`src/rtl/addsub_pkg.sv`:
```
// Shared types and constants for the nibble-serial adder/subtractor.
package addsub_pkg;

  localparam int   SLICE    = 4;
  localparam logic MODE_ADD = 1'b1;
  localparam logic MODE_SUB = 1'b0;

  typedef enum logic [1:0] {
    IDLE = 2'd0,
    RUN  = 2'd1,
    DONE = 2'd2
  } state_t;

endpackage

```
`src/rtl/addsub_seq_slice.sv`:
```
// Combinational 4-bit add/sub slice; subtract inverts b and relies on the caller's carry-in.
module add_sub_slice
  import addsub_pkg::*;
(
  input  logic [SLICE-1:0] a,
  input  logic [SLICE-1:0] b,
  input  logic             mode,
  input  logic             cin,
  output logic [SLICE-1:0] sum,
  output logic             cout,
  output logic             c_msb_in
);

  logic [SLICE-1:0] b_eff;
  logic [SLICE-1:0] low;
  logic [1:0]       top;

  assign b_eff = (mode == MODE_ADD) ? b : ~b;

  // Split at the top bit so the carry into it is visible for signed overflow.
  assign low      = {1'b0, a[SLICE-2:0]} + {1'b0, b_eff[SLICE-2:0]} + {{(SLICE-1){1'b0}}, cin};
  assign c_msb_in = low[SLICE-1];
  assign top      = {1'b0, a[SLICE-1]} + {1'b0, b_eff[SLICE-1]} + {1'b0, c_msb_in};
  assign sum      = {top[0], low[SLICE-2:0]};
  assign cout     = top[1];

endmodule

```
`src/rtl/addsub_seq.sv`:
```
// WIDTH-bit adder/subtractor that reuses one 4-bit slice, least-significant nibble first.
module addsub_seq
  import addsub_pkg::*;
#(
  parameter int WIDTH = 16
) (
  input  logic             clk,
  input  logic             rst,
  input  logic             start_valid,
  output logic             start_ready,
  input  logic [WIDTH-1:0] a_in,
  input  logic [WIDTH-1:0] b_in,
  input  logic             mode,
  output logic [WIDTH-1:0] result,
  output logic             carry,
  output logic             overflow,
  output logic             done,
  output logic             busy
);

  // WIDTH must be a multiple of SLICE and at least two slices wide.
  localparam int              N      = WIDTH / SLICE;
  localparam int              KW     = $clog2(N);
  localparam logic [KW-1:0]   K_LAST = KW'(N - 1);

  state_t           state, state_nxt;
  logic [KW-1:0]    k;
  logic [WIDTH-1:0] a_r, b_r;
  logic             mode_r;
  logic             cy_r;
  logic             accept;
  logic [SLICE-1:0] s_a, s_b, s_sum;
  logic             s_cout, s_cmsb;

  assign start_ready = (state == IDLE) && !rst;
  assign accept      = start_valid && start_ready;
  assign done        = (state == DONE);
  assign busy        = (state != IDLE);

  assign s_a = a_r[int'(k)*SLICE +: SLICE];
  assign s_b = b_r[int'(k)*SLICE +: SLICE];

  add_sub_slice u_slice (
    .a        (s_a),
    .b        (s_b),
    .mode     (mode_r),
    .cin      (cy_r),
    .sum      (s_sum),
    .cout     (s_cout),
    .c_msb_in (s_cmsb)
  );

  always_comb begin
    state_nxt = state;
    case (state)
      IDLE:    if (accept) state_nxt = RUN;
      RUN:     if (k == K_LAST) state_nxt = DONE;
      DONE:    state_nxt = IDLE;
      default: state_nxt = IDLE;
    endcase
  end

  always_ff @(posedge clk) begin
    if (rst) state <= IDLE;
    else     state <= state_nxt;
  end

  // Operand latches carry no reset: they are only read after an accept.
  always_ff @(posedge clk) begin
    if (accept) begin
      a_r    <= a_in;
      b_r    <= b_in;
      mode_r <= mode;
    end
  end

  // Result is overwritten nibble by nibble; flags only move on the last slice.
  always_ff @(posedge clk) begin
    if (rst) begin
      k        <= '0;
      cy_r     <= 1'b0;
      result   <= '0;
      carry    <= 1'b0;
      overflow <= 1'b0;
    end else if (accept) begin
      k    <= '0;
      cy_r <= ~mode;
    end else if (state == RUN) begin
      result[int'(k)*SLICE +: SLICE] <= s_sum;
      cy_r <= s_cout;
      k    <= k + 1'b1;
      if (k == K_LAST) begin
        carry    <= s_cout;
        overflow <= s_cmsb ^ s_cout;
      end
    end
  end

endmodule

```
`config.mk`:
```
export PLATFORM = asap7
export DESIGN_NAME = addsub_seq
export DESIGN_NICKNAME = d
export VERILOG_FILES = /design/src/rtl/addsub_pkg.sv /design/src/rtl/addsub_seq_slice.sv /design/src/rtl/addsub_seq.sv
export SDC_FILE = /design/constraint.sdc
export NUM_CORES = 1
export LEC_CHECK = 0
export BUFFER_PORTS_ARGS = -buffer_cell BUFx4_ASAP7_75t_R
export CAP_MARGIN = 20
export CORE_MARGIN = 2.5
export CORE_UTILIZATION = 40
export CORNER = TC
export DETAILED_ROUTE_END_ITERATION = 12
export PLACE_DENSITY_LB_ADDON = 0.3
export SYNTH_ARGS = -nofsm -noshare
export SYNTH_HDL_FRONTEND = slang
export SYNTH_SLANG_ARGS = --single-unit
```
`constraint.sdc`:
```
# times in ps, capacitances in fF
create_clock -name clk -period 510 [get_ports clk]
set_input_delay 76.5 -clock clk [delete_from_list [all_inputs] [get_ports clk]]
set_output_delay 76.5 -clock clk [all_outputs]
set_load 0.5 [all_outputs]
```
== After elaboration in Yosys (flattened, before gate mapping) ==
Index checks and enable logic that the tools add are counted.

* Add/subtract/negate cells: 6
* Eq/ne operators: 5
* Shift-type cells: 4
* Multiplexer cells: 7
* Bitwise operators: 4
* Reduce and logical (&&, ||, !) cells: 10

{| class="wikitable"
|+ Operators by type and width
! kind !! number
|-
| negator 4 -> 33 bit || 1
|-
| variable shift 4 x 33 -> 16 bit, first input constant || 1
|-
| indexed part select 4 x 33 -> 16 bit || 1
|-
| indexed part select 16 x 5 -> 4 bit || 2
|-
| bitwise mux 16 bit || 1
|-
| adder 3 x 3 -> 4 bit || 1
|-
| adder 4 x 1 -> 4 bit || 1
|-
| == test 2 bit, second input constant || 2
|-
| 2-to-1 mux 2 bit || 2
|-
| 2-to-1 mux 4 bit || 1
|-
| inequality test 2 bit, second input constant || 2
|-
| inverter 4 bit || 1
|-
| case mux 2 bit (2 select lines) || 1
|-
| AND reduction 2 bit || 2
|-
| nonzero test 2 bit || 2
|-
| AND reduction 3 bit || 1
|-
| adder 1 x 1 -> 2 bit || 1
|-
| adder 2 x 1 -> 2 bit || 1
|-
| adder 2 x 1 -> 2 bit, second input constant || 1
|-
| == test 2 x 1 -> 1 bit, second input constant || 1
|-
| logical AND 1 bit || 2
|-
| logical NOT 2 bit || 1
|-
| 2-to-1 mux 1 bit || 2
|-
| inverter 1 bit || 2
|-
| other kinds (3) || 3
|}

* Flip-flop bits (word level): 56
* Bits of input ports: 36
* Output and inout port bits: 21
* Logic and storage cells: 45

== Logic depth before layout (Yosys ltp) ==
* Depth in word-level cells: 8
* Gate-level depth with buffers: 18
* Gate-level depth less buffers: 15

== By module ==
A second synthesis with hierarchy kept.

* Cells, all modules: 315
* Area total of the unflattened synthesis: 39.104 um^2

{| class="wikitable"
|+ By module, submodules not included
! module !! instances !! cells each !! area an instance (um^2)
|-
| addsub_seq || 1 || 289 || 36.246
|-
| add_sub_slice || 1 || 26 || 2.858
|}

== Worst setup path before layout ==
Ideal clock, no wire load.

* Kind: register to register
* From: reg k[0]
* To: reg overflow
* Arrival time: 527.8 ps
* Data required time: 490.2 ps
* Setup slack: -37.7 ps
* Stages on the path, launching flop included: 18
* Buffers on the path: 3
* Period minus slack after synthesis: 547.7 ps
* Path through: DFFHQNx1 BUFx6f BUFx2 BUFx2 AO21x1 AO21x1 XNOR2x2 FAx1 OR2x2 OA222x2 OA31x2 OAI21x1 FAx1 INVx1 OR2x2 AO21x1 OAI22x1 OA31x2

* Longest elaborated chain between the ends: 7
* Elaborated cells between the ends (all ways): 11
* Classes of those cells: add/sub (4); eq/ne (1); shift (2); mux (1); bitwise (2); reduce/logical (1)

{| class="wikitable"
|+ Ends and longest elaborated chain
! what !! line !! source
|-
| from (decl) || addsub_seq.sv:27 || <nowiki>logic [KW-1:0] k;</nowiki>
|-
| from (signal assigned) || addsub_seq.sv:91 || <nowiki>k <= k + 1'b1;</nowiki>
|-
| indexed part select 16 x 5 -> 4 bit || addsub_seq.sv:41 || <nowiki>assign s_b = b_r[int'(k)*SLICE +: SLICE];</nowiki>
|-
| inverter 4 bit || addsub_seq_slice.sv:18 || <nowiki>assign b_eff = (mode == MODE_ADD) ? b : ~b;</nowiki>
|-
| 2-to-1 mux 4 bit || addsub_seq_slice.sv:18 ||
|-
| adder 3 x 3 -> 4 bit || addsub_seq_slice.sv:21 || <nowiki>assign low = {1'b0, a[SLICE-2:0]} + {1'b0, b_eff[SLICE-2:0]} + {{(SLICE-1){1'b0}}, cin};</nowiki>
|-
| adder 4 x 1 -> 4 bit || addsub_seq_slice.sv:21 ||
|-
| adder 2 x 1 -> 2 bit * || addsub_seq_slice.sv:23 || <nowiki>assign top = {1'b0, a[SLICE-1]} + {1'b0, b_eff[SLICE-1]} + {1'b0, c_msb_in};</nowiki>
|-
| via s_cout || addsub_seq.sv:33 || <nowiki>logic s_cout, s_cmsb;</nowiki>
|-
| XOR 1 bit * || addsub_seq.sv:94 || <nowiki>overflow <= s_cmsb ^ s_cout;</nowiki>
|-
| to (signal assigned) || addsub_seq.sv:94 ||
|-
| to (decl) || addsub_seq.sv:16 || <nowiki>output logic overflow,</nowiki>
|}

The timed path passes the listed nets; every way through them passes the cells marked *.
A chain may end at the register's enable or synchronous reset.

== Final worst setup path ==
Ends and elaborated chain as after synthesis.

==> results by group <==
Status
  – Status: finished, final reports clean

Global route
  – Total congestion overflow: 0
  – M3 usage: 7.63%
  – GR peak layer: M2
  – M4 GRT Util: 2.29%
  – Overall routing resource usage: 4.26%
  – Number of global-route vias before repair: 2546
  – First-pass GRT wire length: 1260 um
  – M2 Use GR: 9.43%
  – Largest net degree at the start of global routing: 39

Yosys
  – Netlist cell types: 32
  – Mapped Nets: 350
  – Mapped Area: 39.7 um^2
  – Gate Count Post-Synth: 311
  – Async SR Flop Fraction: 0%
  – Mean post-synth cell area: 0.128 um^2
  – Ys flop type: DFFHQNx1
  – Post-synthesis xor/xnor area fraction: 2.02%
  – Compound-Gate Fraction of Synth Area: 25.5%
  – Post-synthesis sequential area ratio: 41.1%
  – YS warnings: 1
  – Adder-cell share of the synthesized area: 1.54%
  – Simple-Gate Fraction of Synth Area: 20.7%
  – Post-synthesis register bit count: 56
  – Largest family of logic cells by synthesized area: compound AO/OA/AOI/OAI gates

Detailed routing
  – First-pass detailed-route iteration total: 4
  – Routed WL: 807 um
  – Vias per cell: 6.22
  – Vias: 2717
  – DR WL M3: 351 um
  – DR iter-0 viols: 76
  – WL/cell: 1.85 um
  – ANT nets after route: 0
  – Wire length on M4: 76 um
  – DRC: 0
  – M2 wire length: 340 um

Placement
  – HPWL after DPL: 622 um
  – Buffers on Ports: 56
  – GP Congestion: 0.550

Worst hold path
  – Hold path depth: 2
  – Worst Hold Launch: rst
  – Worst hold endpoint: carry
  – Worst Hold Class: in2reg

Die
  – Initial Utilization: 41.4%
  – I/O pin total: 57
  – Die Height: 15.0 um
  – Core ar.: 96.1 um^2
  – Chip width: 15.0 um
  – Die ar.: 224 um^2
  – Row count: 36

Timing
  – Final setup vio count: 0
  – Period minus WS final: 489 ps
  – Fin. Hold Viols: 0
  – Slew Limit Headroom: 47.7%
  – RSZ-0062 raised after global routing: false
  – Worst-case clock skew: 9.77 ps
  – Max Fclk: 2040 MHz
  – Max-slew violations: 0
  – Hold Slack: 25.4 ps
  – Worst-margin pin slew: 167 ps
  – Tcrit/Tclk final: 95.9%

CTS
  – Skew-Pair Late Insertion Delay: 65 ps
  – CTS tree: done
  – Root Buffer: BUFx2
  – Clk buf depth: 2
  – H-Tree Depth: 2
  – CTS sink cnt: 56
  – Clock transition at path regs: 60 ps
  – Inserted Clock Buffers: 5

Power and ir drop
  – Power share of the sequential group: 40.7%
  – Power per cell area: 8880 mW/mm^2
  – NetSw: 133 uW
  – Comb power frac: 36.5%
  – Sw Ratio: 31.1%
  – Power share of the clock group: 22.8%
  – Internal power: 294 uW
  – Lkg Pwr: 0.0426 uW
  – Max IR drop VDD: 2.12 mV

Critical path
  – Crit. End Element: flop
  – Crit Reg-Reg Endpoint: overflow
  – Worst Setup Path Type: reg2reg
  – Crit-path max FO: 9
  – Arrival @ worst endpoint: 539 ps
  – Worst r2r path cells: 15
  – CP startpoint kind: flop
  – Reg2Reg Setup Slack: 21 ps
  – Reg-to-reg startpoint: k[0]
  – Data required time of the worst path: 560 ps

Finish
  – N_diodes: 0
  – Share of layout cells above drive strength 1: 37.5%
  – Layout Area Growth over Synthesis: 20.9%
  – Final core utilization: 50.0%
  – Nets: 403
  – Fillers: 518

Run
  – Max cap viols: 0
-- worst max-delay path: stages, from the launching register on --
cell and delay, ps:
DFFHQNx2 87, BUFx3 37, AND2x2 24, AO21x1 22, OA21x2 25, FAx1 30
OR2x2 31, OA222x2 37, OA31x2 31, OAI21x1 16, FAx1 29, INVx1 12
OR2x2 26, AO21x1 25, OAI22x1 16, OA31x2 28
-- final cells by class --
type                    instances  area (um^2)  share of cell area [%]
clock buffers                   7         1.24                    2.58
clock inverters                 1        0.146                   0.303
inverters                      42         1.87                    3.88
multi-input cells             193         19.8                    41.1
flip-flops and latches         56         16.3                    34.0
well taps                      72         2.10                    4.37
repair buffers                 66         6.59                    13.7
-- cells in the mapped netlist (2+ instances only) --
master / instances / area, um^2
XNOR2x2: 4 / 0.642
AO21x1: 42 / 3.67
AND2x2: 9 / 0.787
BUFx2: 16 / 1.17
OR3x1: 6 / 0.525
DFFHQNx1: 56 / 16.3
AND4x1: 2 / 0.204
NOR2x1: 25 / 2.19
OA21x2: 8 / 0.816
AOI211x1: 3 / 0.525
OA22x2: 2 / 0.292
OA211x2: 27 / 3.15
INVx2: 2 / 0.117
FAx1: 3 / 0.612
OA31x2: 2 / 0.437
OR2x2: 4 / 0.350
INVx1: 40 / 1.75
NAND2x1: 31 / 2.71
AND3x1: 14 / 1.22
AO32x1: 2 / 0.233
OAI21x1: 2 / 0.233
-- per-layer routing --
layer  share of wire [%]  vias to the layer above
M1                     -                     1136
M2                    42                     1421
M3                    43                      124
M4                   9.4                       36
M5                   4.8                        0
M6                     0                        0
M7                     0                        -
-- what timing repair did --
| action | CTS | global route |
|---|---|---|
| hold buffers | 0 | 0 |
| endpoints found under the setup margin | 0 | 1 |
| endpoints found under the hold margin | 0 | 0 |
| setup buffers | 0 | 1 |
| gates resized for setup | 0 | 1 |
-- flip-flops by register name (all words and copies together) (netlist names) --
register and count:
a_r 16, b_r 16, result 16, k 2, state 2, carry 1, cy_r 1, mode_r 1
overflow 1
-- power groups by stage --
stage                     Clock, uW  Sequential (uW)  Combinational, uW
after floorplan                   0              178                124
after global placement            0              180                154
after detailed placement          0              180                156
after CTS                      98.3              174                156
after global routing            102              175                165
final                          97.3              174                156
-- how the worst max path moves through the flow --
stage | from | endpoint | slack, ps | cells after the start
after global placement | k[0] | overflow | 29 | 15
after CTS | k[0] | overflow | 16 | 15
after floorplan | k[1] | overflow | -14 | 16
after detailed placement | k[0] | overflow | 22 | 15
final | k[0] | overflow | 21 | 15
after global routing | k[0] | overflow | 0.9 | 15
-- stage by stage --
step	setup WS, ps	total power (uW)	instances	instance area (um^2)	setup TNS [ps]
after floorplan	-14.1	302	311	39.9	-14.1
after global placement	28.7	334	428	46.6	0
after detailed placement	21.7	335	428	46.6	0
after CTS	15.7	428	436	48.0	0
after global routing	0.927	442	437	48.1	0
final	20.8	427	437	48.1	0
-- cell families after synthesis --
group,count (synthesis)
simple gates,93
compound gates,92
buf+inv,62
flops,56
xor+xnor,5
fa+ha+maj,3
-- placed cells by master, fill, tap and decap left out, types with 3 or more instances in the layout --
cell type	instances
BUFx4	56
DFFHQNx1	55
AO21x1	42
INVx1	40
NAND2x1	31
OA211x2	27
NOR2x1	25
AND3x1	14
BUFx3	10
AND2x2	9
OA21x2	8
OR3x1	6
BUFx2	5
OR2x2	4
XNOR2x2	4
AOI211x1	3
FAx1	3
Note: power is estimated with default switching activity, not from simulation.
